### config.mk
export PLATFORM = ihp-sg13g2
export DESIGN_NAME = cdc_hs_tx
export DESIGN_NICKNAME = d
export VERILOG_FILES = /design/src/rtl/cdc_pkg.sv /design/src/rtl/cdc_sync_bit.sv /design/src/rtl/cdc_hs_tx.sv
export SDC_FILE = /design/constraint.sdc
export NUM_CORES = 1
export LEC_CHECK = 0
export ABC_AREA = 1
export BUFFER_PORTS_ARGS = -buffer_cell sg13g2_buf_2
export CORE_AREA = 22 22 85 88
export DETAILED_ROUTE_END_ITERATION = 8
export DIE_AREA = 0 0 107 110
export SLEW_MARGIN = 20
export SYNTH_ARGS = -nofsm -noshare
export SYNTH_HDL_FRONTEND = slang
export SYNTH_SLANG_ARGS = --single-unit
### constraint.sdc
create_clock -name clka -period 0.9 [get_ports clka]
set_clock_uncertainty 0.1 [all_clocks]
set_input_delay 0.045 -clock clka [delete_from_list [all_inputs] [get_ports clka]]
set_output_delay 0.045 -clock clka [all_outputs]
set_load 0.05 [all_outputs]
### src/rtl/cdc_pkg.sv
// Shared types and limits for the clka->clkb word-transfer path.
package cdc_pkg;

   typedef enum logic [1:0] {
      TX_IDLE,
      TX_REQ,
      TX_RELEASE
   } cdc_tx_state_t;

   localparam int CDC_SYNC_STAGES_MIN = 2;

endpackage

### src/rtl/cdc_sync_bit.sv
// N-stage single-bit synchronizer, async active-low reset to 0.
// Used for tx_ack on the source side and for tx_req on the receiver side.
module cdc_sync_bit #(
   parameter int N = 2
) (
   input  logic clk,
   input  logic rst_b,
   input  logic d,
   output logic q
);

   logic [N-1:0] chain;

   // shift the asynchronous input through the flop chain
   always_ff @(posedge clk or negedge rst_b) begin
      if (!rst_b) chain <= '0;
      else        chain <= {chain[N-2:0], d};
   end

   assign q = chain[N-1];

endmodule

### src/rtl/cdc_hs_tx.sv
// Source side of the clka->clkb 4-phase req/ack word transfer.
// Optional input FIFO enabled by defining CDC_TX_BUFFER_EN; without it,
// a write is accepted only in IDLE with the synchronized ack low.
//
// state      | meaning
// -----------+-------------------------------------------------------
// TX_IDLE    | no transfer in flight; launch when a word is available
//            | and ack_s is low
// TX_REQ     | tx_req high, tx_data held; waiting for ack_s to rise
// TX_RELEASE | tx_req low, tx_data still held; waiting for ack_s to fall
module cdc_hs_tx
   import cdc_pkg::*;
#(
   parameter int WIDTH       = 8,
   parameter int SYNC_STAGES = 2,
   parameter int BUF_DEPTH   = 4
) (
   input  logic             clka,
   input  logic             rsta,
   input  logic [WIDTH-1:0] dataa,
   input  logic             new_dataa,
   output logic             readya,
   output logic             overflowa,
   output logic             busya,
   output logic [WIDTH-1:0] tx_data,
   output logic             tx_req,
   input  logic             tx_ack
);

   if (SYNC_STAGES < CDC_SYNC_STAGES_MIN) begin : g_bad_sync
      $error("cdc_hs_tx: SYNC_STAGES must be at least 2");
   end
   if (BUF_DEPTH < 2 || (BUF_DEPTH & (BUF_DEPTH - 1)) != 0) begin : g_bad_depth
      $error("cdc_hs_tx: BUF_DEPTH must be a power of 2, at least 2");
   end

   cdc_tx_state_t    state, state_nxt;
   logic             ack_s;
   logic             load;
   logic             word_avail;
   logic [WIDTH-1:0] word;

   cdc_sync_bit #(.N(SYNC_STAGES)) u_ack_sync (
      .clk   (clka),
      .rst_b (rsta),
      .d     (tx_ack),
      .q     (ack_s)
   );

`ifdef CDC_TX_BUFFER_EN
   localparam int AW = $clog2(BUF_DEPTH);
   localparam logic [AW:0] PTR_ONE = {{AW{1'b0}}, 1'b1};

   logic [WIDTH-1:0] mem [BUF_DEPTH];
   logic [AW:0]      wr_ptr, rd_ptr;
   logic             full, empty, push;

   // full when the wrap bits differ and the index bits match
   assign full       = (wr_ptr[AW] != rd_ptr[AW]) && (wr_ptr[AW-1:0] == rd_ptr[AW-1:0]);
   assign empty      = (wr_ptr == rd_ptr);
   assign readya     = !full;
   assign push       = new_dataa && !full;
   assign word_avail = !empty;
   assign word       = mem[rd_ptr[AW-1:0]];

   // FIFO pointers; a pop is exactly a launch from IDLE
   always_ff @(posedge clka or negedge rsta) begin
      if (!rsta) begin
         wr_ptr <= '0;
         rd_ptr <= '0;
      end else begin
         if (push) wr_ptr <= wr_ptr + PTR_ONE;
         if (load) rd_ptr <= rd_ptr + PTR_ONE;
      end
   end

   // FIFO storage, no reset needed since empty gates every read
   always_ff @(posedge clka) begin
      if (push) mem[wr_ptr[AW-1:0]] <= dataa;
   end
`else
   assign readya     = (state == TX_IDLE) && !ack_s;
   assign word_avail = new_dataa;
   assign word       = dataa;
`endif

   // next-state decode; load marks the IDLE->REQ launch
   always_comb begin
      state_nxt = state;
      load      = 1'b0;
      unique case (state)
         TX_IDLE: begin
            if (word_avail && !ack_s) begin
               load      = 1'b1;
               state_nxt = TX_REQ;
            end
         end
         TX_REQ: begin
            if (ack_s) state_nxt = TX_RELEASE;
         end
         TX_RELEASE: begin
            if (!ack_s) state_nxt = TX_IDLE;
         end
         default: state_nxt = TX_IDLE;
      endcase
   end

   // state register plus registered req and data bus
   always_ff @(posedge clka or negedge rsta) begin
      if (!rsta) begin
         state   <= TX_IDLE;
         tx_req  <= 1'b0;
         tx_data <= '0;
      end else begin
         state  <= state_nxt;
         tx_req <= (state_nxt == TX_REQ);
         if (load) tx_data <= word;
      end
   end

   // sticky flag for writes offered while not ready
   always_ff @(posedge clka or negedge rsta) begin
      if (!rsta)                      overflowa <= 1'b0;
      else if (new_dataa && !readya)  overflowa <= 1'b1;
   end

   assign busya = (state != TX_IDLE);

endmodule

After elaboration in Yosys (flattened, before gate mapping)
Cells that the tools add are included.
{"block": "classes", "eq_ne": 3, "muxes": 6, "reduce_logical": 7}
{"operator": "2-bit two-way mux", "count": 3}
{"operator": "2-bit case mux with 3 select lines", "count": 1}
{"operator": "2-bit by 1-bit equality test with 1-bit output, second input constant", "count": 2}
{"operator": "1-bit logical AND", "count": 3}
{"operator": "2-bit equality test, second input constant", "count": 1}
{"operator": "1-bit logical NOT", "count": 2}
{"operator": "2-bit logical NOT", "count": 1}
{"operator": "1-bit two-way mux", "count": 2}
{"operator": "2-bit nonzero test", "count": 1}
{"block": "word_totals", "inputBits": 12, "out_inout_bits": 12, "word_cells": 21, "reg_bits": 14}

Depth between registers and ports, before layout
Gate-level depths: netlist of the first run.
{"block": "depth", "depth_word": 5, "depth_mapped": 5, "mapped_depth_nobuf": 4}

Cells and area by module
From an unflattened synthesis of the first run, not the netlist that was laid out.
{"block": "unflattened", "cells_unflattened": 52, "hier_area_um2": 963.4}
{"module": "cdc_hs_tx", "instances": 1, "cells_each": 50, "area_per_inst_um2": 865.5, "seq_area_each_um2": 538.9}
{"module": "cdc_sync_bit", "instances": 1, "cells_each": 2, "area_per_inst_um2": 98.0, "seq_area_each_um2": 98.0}

Least setup slack after synthesis of the first run
No wires, ideal clock.
{"block": "synth_path", "path_kind": "register to output", "from": "reg, netlist name tx_req", "to": "out readya", "arrival_ns": 1.102, "path_stages_with_launch": 4, "slack_ns": -0.347, "n_path_buf": 0, "required_time_ns": 0.755, "path_cell_list": "dfrbpq_1 -> inv_1 -> nand2_1 -> nor2_1"}
{"item": "end: declaration", "line_no": "cdc_hs_tx.sv:22", "text": "output logic readya,"}

==> impl_metrics.ini, run 1 <==
[route]
drc = 0
drtIter0Drc = 21
wl_metal4_um = 0
avgRoutedWirePerCell_um = 24.0
dr.max_layer_used = Metal3
ant_nets = 0
dr_wl_metal3_um = 1110
routed_wl_um = 2230
dr_total_vias = 478
viasPerCell = 5.14
drt-metal2-wl_um = 1120
drtPass1Iterations = 3

[synth]
synthMuxAreaShare_pct = 0
ys_seq_elements = 13
netlist_area_um2 = 965
synthFlopType = dfrbpq_1
synth_most_common_cell = nand2_1
synth_commonest_cells = nand2_1 (17), dfrbpq_1 (13), nand4_1 (8)
yosys.area_share.simple_pct = 28.0
synthCells = 52
synth_comb_area_leader = simple AND/OR/NAND/NOR gates
yosysTopAreaCell = dfrbpq_1
yosysUniqueCellTypes = 13
synth_top_cell_area_share_pct = 66.0
ys_top_cells_by_area = dfrbpq_1 (66%), nand2_1 (13%), nand4_1 (9.0%), nor2_1 (2.3%), o21ai_1 (1.9%)
synth_xor_area_share_pct = 0
synthesis.nets = 64
synth_compound_area_share_pct = 1.88
seq_area_frac_synth_pct = 66.0
synth_warnings = 1
synth.avg_cell_area_um2 = 18.6

[cells_and_area]
diodes = 0
post-route-util_pct = 35.8
syn_to_final_growth_pct = 49.8
final_cell_count_no_fill = 93
design_area_um2 = 1450
drive_above_1_share_pct = 39.8
layout.nets = 106

[global_route]
grt_usage_pct = 2.70
grt_max_degree = 9
grt_overflow_total = 0
grt_pass1_vias = 520
antenna_found_initial = 0
grt_pass1_wl_um = 3290

[cts]
clkSinkCount = 13
path_clk_slew_ns = 0.07
clk_latency_ns = 0.17
htreeDepth = 1
clk_path_buf_depth = 2
numCtsBuffers = 3
clockRootBuffer = buf_2
cts_tree = built

[critical_path]
cp_top_family = simple AND/OR/NAND/NOR gates
endpoint_kind = register
crit_required_ns = 0.86
path_class = register to register
cpMostUsedCell = nand2_1
path_max_fanout = 8
path_cells = nor2_2, nand3_1, buf_4, nand2_1, nand2_1
crit_buf_inv = 1
startpoint_type = register
critPathArrivalTime_ns = 0.80
critPathSlowestCell = dfrbpq_2
slowest_delay_ns = 0.22

[die]
fp.coreArea_um2 = 4040
initial_core_util_pct = 23.9
io_pins = 24
dieArea_um2 = 11800
rows = 17
die_h_um = 110
taps = 0
die_x_um = 107

[place]
place_area_um2 = 1200
dpl.hpwl_um = 1770
io_buffers = 23
dp_cells = 78
place.gp.congestion = 0.505

[power_and_ir_drop]
pwr_density_cell_nw_per_um2 = 1020
total_power_mw = 1.47
irDropWorstVdd_mv = 4.74
p_leak_nw = 170

[worst_hold_path]
hold_class = input pin to asynchronous set/reset pin

[timing]
setup_violations = 0
setup_tns_ns = 0
tightest_slew_ns = 0.167
fin_crit_sh_pct = 92.8
slew_viol_final = 0
max_slew_margin_pct = 93.4
fmax_mhz = 1200
finalHoldViolations = 0
drv_fanout = 0
period_needed_ns = 0.835

[status]
outcome = completed

[run]
cap_violations = 0
==> power breakdown <==
group / internal (mW) / total, mW / switching [mW]
clock network: 0.0703 / 0.184 / 0.113
registers: 0.877 / 0.909 / 0.0324
logic: 0.136 / 0.379 / 0.243
==> per-stage QoR <==
step	worst slack (ns)	hold WS (ns)
finish	0.0651	0.00650
global route	-0.0137	0.00222
CTS	0.00796	0.00268
detailed placement	0.0465	0.0385
global placement	0.0845	0.0359
floorplan	0.00553	-0.0228
==> final timing paths <==
kind | startpoint | to | slack (ns) | cells past startpoint
worst max-delay path | tx_req$_DFF_PN0_ | tx_data[4]$_DFFE_PN0P_ | 0.07 | 5
worst min register to register | u_ack_sync.chain[0]$_DFF_PN0_ | u_ack_sync.chain[1]$_DFF_PN0_ | 0.11 | 0
worst max register to register | tx_req$_DFF_PN0_ | tx_data[4]$_DFFE_PN0P_ | 0.07 | 5
max in group asynchronous | rsta | tx_data[2]$_DFFE_PN0P_ | 0.50 | 2
min in group clka | u_ack_sync.chain[0]$_DFF_PN0_ | u_ack_sync.chain[1]$_DFF_PN0_ | 0.11 | 0
worst min-delay path | rsta | tx_data[7]$_DFFE_PN0P_ | 0.006 | 1
==> area by class of cell <==
| class | count | area, µm² |
|---|---|---|
| fill | 271 | 2590 |
| sequential | 13 | 640 |
| clock inverter | 1 | 5.44 |
| clock buffer | 3 | 27.2 |
| timing repair buffer | 39 | 457 |
| multi-input combinational | 34 | 296 |
| inverter | 3 | 20.0 |
==> timing repair <==
item | CTS | global route
gates resized for setup | 0 | 7
hold buffers | 10 | 0
endpoints found under the setup margin | 0 | 9
hold endpoints to repair | 9 | 0
setup buffers | 0 | 1
==> routing by layer <==
metal | up-vias | global-route usage [%]
Metal5 | - | 0
Metal2 | 210 | 5.84
Metal3 | 0 | 5.03
Metal4 | 0 | 0
Metal1 | 268 | -
==> flip-flops by register name, summed over array words and instances (netlist names) <==
| name | cells |
|---|---|
| overflowa | 1 |
| state | 1 |
| tx_data | 8 |
| tx_req | 1 |
| u_ack_sync.chain | 2 |
==> cell families after synthesis <==
group                  Yosys count
AOI/OAI and AO/OA                2
DFF                             13
and+or+nand+nor                 32
buffers and inverters            5
==> cell usage in the layout (no fill, tap or decap), drive strengths merged <==
| cell type | netlist | routed |
|---|---|---|
| nand4 | 8 | 8 |
| nand2 | 17 | 17 |
| o21ai | 2 | 2 |
| nor2 | 4 | 4 |
| dfrbpq | 13 | 13 |
| inv | 3 | 4 |
| dlygate4sd3 | 0 | 10 |
| buf | 2 | 32 |
| nand3 | 1 | 1 |
| nand2b | 1 | 1 |
| nor3 | 1 | 1 |
(Power assumes the default switching activity.)
==> inputs of run 2 (changes only) <==
Settings changed: SYNTH_HIERARCHICAL set to 1.
==> impl_metrics.ini, run 2 <==
[timing]
rsz0062_at_grt = no
slew_viol_final = 0
setup_tns_ns = 0
tightest_slew_ns = 0.122
drv_fanout = 0
setup_violations = 0
max_slew_margin_pct = 95.1
finalHoldViolations = 0
period_needed_ns = 0.825
fin_crit_sh_pct = 91.7
hold_ws_ns = 0.0971
fmax_mhz = 1210

[synth]
synth_commonest_cells = nand2_1 (17), dfrbpq_1 (13), nand4_1 (8)
seq_area_frac_synth_pct = 66.1
synthesis.nets = 64
synth.avg_cell_area_um2 = 18.5
ys_seq_elements = 13
synthFlopType = dfrbpq_1
synthCells = 52
synth_most_common_cell = nand2_1
synth_top_cell_area_share_pct = 66.1
ys_top_cells_by_area = dfrbpq_1 (66%), nand2_1 (13%), nand4_1 (9.0%), nor2_1 (2.3%), o21ai_1 (1.9%)
yosysTopAreaCell = dfrbpq_1
synth_warnings = 4
yosysUniqueCellTypes = 12
netlist_area_um2 = 963

[route]
avgRoutedWirePerCell_um = 23.0
routed_wl_um = 2240
drtPass1Iterations = 4
ant_nets = 0
dr_total_vias = 488
drtIter0Drc = 14
drc = 0
viasPerCell = 5.03

[critical_path]
path_cells = inv_1, nand2_2, nor2_2, buf_8
endpoint_kind = output pin
critPathArrivalTime_ns = 0.68
crit_buf_inv = 2
slowest_delay_ns = 0.21
path_max_fanout = 3
critPathSlowestCell = dfrbpq_2
crit_required_ns = 0.75
cp_top_family = flip-flops
startpoint_type = register
path_class = register to output pin

[place]
place.gp.congestion = 0.500
io_buffers = 23
place_area_um2 = 1210
dpl.hpwl_um = 1730

[cts]
numCtsBuffers = 3
clk_path_buf_depth = 2
clockRootBuffer = buf_2
path_clk_slew_ns = 0.08
clk_latency_ns = 0.17
cts_tree = built
htreeDepth = 1
clkSinkCount = 13

[cells_and_area]
syn_to_final_growth_pct = 52.2
drive_above_1_share_pct = 36.1
diodes = 0
fillerInstances = 269
top_regs = tx_data: 8 flops, u_ack_sync/chain: 2 flops
layout.nets = 110
multi_input_area_um2 = 296
design_area_um2 = 1470
largest-register = tx_data
regArea_um2 = 640
largest_reg_flops = 8
layout_commonest_cell = buf_2
post-route-util_pct = 36.3
final_cell_mix = buf_2 (27), nand2_1 (16), dlygate4sd3_1 (11), dfrbpq_1 (11), nand4_1 (8)

[worst_hold_path]
hold_class = input pin to register

[global_route]
grt_max_degree = 9
grt_usage_pct = 2.89
grt_overflow_total = 0
antenna_found_initial = 0
grt_pass1_vias = 531
grt_pass1_wl_um = 3500

[die]
taps = 0
io_pins = 24
initial_core_util_pct = 23.8
dieArea_um2 = 11800
fp.coreArea_um2 = 4040
rows = 17
die_h_um = 110
die_x_um = 107

[status]
outcome = completed

[power_and_ir_drop]
pwr_density_cell_nw_per_um2 = 1000
p_leak_nw = 169
irDropWorstVdd_mv = 5.89
total_power_mw = 1.47

[run]
cap_violations = 0
[run 2: cell types whose count changed after synthesis]
cell | before | now
inv_1 | 2 | 3
inv_2 | 1 | 0
[run 2: where the power goes]
part / total (mW) / internal, mW / switching [mW]
clock network: 0.186 / 0.0704 / 0.115
registers: 0.906 / 0.876 / 0.0292
logic: 0.377 / 0.134 / 0.243
total: 1.47 / 1.08 / 0.388
[run 2: cell type report]
| class | count | area share (%) |
|---|---|---|
| Clock buffer | 3 | 1.86 |
| Clock inverter | 1 | 0.371 |
| Inverter | 3 | 1.24 |
| Multi-Input combinational cell | 34 | 20.2 |
| Sequential cell | 13 | 43.7 |
| Timing Repair Buffer | 43 | 32.7 |
[run 2: path summary, 6_finish.rpt]
check | from | endpoint | slack (ns) | cells past startpoint
hold reg to reg | u_ack_sync/chain[0]$_DFF_PN0_ | u_ack_sync/chain[1]$_DFF_PN0_ | 0.11 | 0
hold / removal | new_dataa | tx_data[5]$_DFFE_PN0P_ | 0.1 | 4
setup / recovery | state[1]$_DFF_PN0_ | readya | 0.07 | 4
min in group asynchronous | rsta | u_ack_sync/chain[0]$_DFF_PN0_ | 0.36 | 2
setup reg to reg | tx_req$_DFF_PN0_ | tx_data[4]$_DFFE_PN0P_ | 0.08 | 5
max in group asynchronous | rsta | tx_data[7]$_DFFE_PN0P_ | 0.15 | 3
[run 2: cell families after synthesis]
family | synth area share, %
AND/OR/NAND/NOR | 28.1
flip-flops | 66.1
buffers and inverters | 3.95
AO/OA/AOI/OAI | 1.88
[run 2: per-layer routing]
layer	vias up	part of all wire (%)	wire length (µm)	track usage, %
Metal1	276	-	-	-
Metal2	210	51	1150	6.54
Metal3	2	48	1070	5.16
Metal4	0	0.40	9	0
Metal5	-	0	0	0
[run 2: worst reg2reg max path: cells and delay by family, from the launching register on]
kind	cells	stage delay, ns
and+or+nand+nor	4	0.26
buffers and inverters	1	0.12
DFF	1	0.22
[run 2: repair_timing]
action	4_1_cts	5_1_grt
hold buffers	11	0
hold endpoints to repair	16	0
resized for setup	0	6
setup endpoints to repair	0	9
setup buffers	0	3
[run 2: per-stage QoR]
step                      cells  setup slack [ns]
after floorplan              52           0.00553
after global placement       79            0.0800
after detailed placement     79            0.0262
after CTS                    94           0.00568
after global routing         97           0.00233
final                        97            0.0747
==> inputs of run 3 (changes only) <==
--- a/constraint.sdc
+++ b/constraint.sdc
@@ -3,3 +3,3 @@
 set_input_delay 0.045 -clock clka [delete_from_list [all_inputs] [get_ports clka]]
 set_output_delay 0.045 -clock clka [all_outputs]
-set_load 0.05 [all_outputs]
+set_load 0.1 [all_outputs]
==> impl_metrics.ini, run 3 (synthesis gave the netlist of run 2 again) <==
[timing]
fin_crit_sh_pct = 92.8
fmax_mhz = 1200
drv_fanout = 0
setup_violations = 0
slew_viol_final = 0
setup_tns_ns = 0
tightest_slew_ns = 0.222
period_needed_ns = 0.835
finalHoldViolations = 0
max_slew_margin_pct = 91.1

[die]
fp.coreArea_um2 = 4040
taps = 0
dieArea_um2 = 11800
die_x_um = 107
rows = 17
io_pins = 24
die_h_um = 110
initial_core_util_pct = 23.8

[cells_and_area]
final_cell_mix = buf_2 (28), dlygate4sd3_1 (11), dfrbpq_1 (11), nand2_1 (9)
drive_above_1_share_pct = 45.9
largest-register = tx_data
layout.nets = 111
diodes = 0
syn_to_final_growth_pct = 57.3
fillerInstances = 258
post-route-util_pct = 37.5
largest_reg_flops = 8
layout_commonest_cell = buf_2
top_regs = tx_data: 8 flops, u_ack_sync/chain: 2 flops

[critical_path]
path_cells = dlygate4sd3_1, buf_2, buf_2, nand4_1, nand2_1
crit_required_ns = 0.86
critPathSlowestCell = dlygate4sd3_1
cpMostUsedCell = buf_2
setup.worst_path.start = new_dataa
path_max_fanout = 6
endpoint_kind = register
critPathArrivalTime_ns = 0.79
reg2reg_depth = 6
worst_r2r_endpoint = tx_data[7]$_DFFE_PN0P_
slowest_delay_ns = 0.35
rrSetupSlack_ns = 0.07
r2r_start = state[1]$_DFF_PN0_
path_class = input pin to register
startpoint_type = input pin

[global_route]
antenna_found_initial = 0
grt_pass1_wl_um = 3350
grt_usage_pct = 2.71
grt_pass1_vias = 551
grt_overflow_total = 0
grt_max_degree = 9

[worst_hold_path]
whs_endpoint = u_ack_sync/chain[1]$_DFF_PN0_
hold_start = u_ack_sync/chain[0]$_DFF_PN0_
hold_class = register to register
hold_path_depth = 0

[route]
routed_wl_um = 2180
drc = 0
drt-metal2-wl_um = 1070
viasPerCell = 5.05
wl_metal4_um = 26
dr_total_vias = 495
drtIter0Drc = 21
dr_wl_metal3_um = 1080
ant_nets = 0
avgRoutedWirePerCell_um = 22.2
drtPass1Iterations = 3

[cts]
numCtsBuffers = 3
htreeDepth = 1
clkSinkCount = 13
path_clk_slew_ns = 0.08
clk_path_buf_depth = 2
clk_latency_ns = 0.17
cts_tree = built
clockRootBuffer = buf_2

[place]
io_buffers = 23
place.gp.congestion = 0.504
dpl.hpwl_um = 1710

[run]
cap_violations = 0

[power_and_ir_drop]
p_leak_nw = 169
pwr_density_cell_nw_per_um2 = 1100
irDropWorstVdd_mv = 5.30

[status]
outcome = completed
## run 3: layout make-up
cell class | count | area (µm²) | share of cell area (%)
Inverter | 3 | 18.1 | 1.20
Sequential cell | 13 | 640 | 42.3
Timing Repair Buffer | 44 | 503 | 33.2
Clock inverter | 1 | 5.44 | 0.359
Multi-Input combinational cell | 34 | 321 | 21.2
Clock buffer | 3 | 27.2 | 1.80
## run 3: how the worst max path moves through the flow
| stage | endpoint | slack [ns] | depth (start not counted) |
|---|---|---|---|
| 6_report | tx_data[7]$_DFFE_PN0P_ | 0.07 | 5 |
| 5_1_grt | tx_data[4]$_DFFE_PN0P_ | -0.001 | 6 |
| 4_1_cts | tx_data[7]$_DFFE_PN0P_ | 0.02 | 5 |
| 3_3_place_gp | tx_data[4]$_DFFE_PN0P_ | 0.08 | 5 |
| 3_5_place_dp | tx_data[7]$_DFFE_PN0P_ | 0.06 | 5 |
| 2_1_floorplan | readya | -0.33 | 3 |
## run 3: routing by layer
metal | track usage [%] | vias up | part of all wire (%)
Metal5 | 0 | - | 0
Metal4 | 0 | 0 | 1.2
Metal3 | 4.94 | 6 | 50
Metal2 | 6.00 | 213 | 49
Metal1 | - | 276 | -
## run 3: stage by stage
step / setup WS [ns] / std cells / hold WS, ns / power (mW) / cell area [µm²]
after floorplan: -0.329 / 52 / -0.0228 / 1.31 / 1000
after global placement: 0.0822 / 79 / 0.0358 / 1.43 / 1230
after detailed placement: 0.0586 / 79 / 0.0363 / 1.44 / 1230
after CTS: 0.0202 / 94 / 0.110 / 1.65 / 1460
after global routing: -0.00120 / 98 / 0.114 / 1.72 / 1520
final: 0.0652 / 98 / 0.108 / 1.66 / 1520
## run 3: critical path, delay by kind of cell
| family | cells | cell delay, ns |
|---|---|---|
| buffers and inverters | 3 | 0.58 |
| AND/OR/NAND/NOR | 2 | 0.17 |
## run 3: timing repair
item	CTS	global route
resized for setup	2	6
pin swaps	0	3
hold buffers	11	0
setup endpoints to repair	1	10
setup buffers	0	4
endpoints found under the hold margin	13	0
## run 3: where the power goes
part	switching (mW)	internal, mW	total, mW
clock network	0.118	0.0705	0.188
logic	0.408	0.152	0.559
registers	0.0352	0.876	0.911
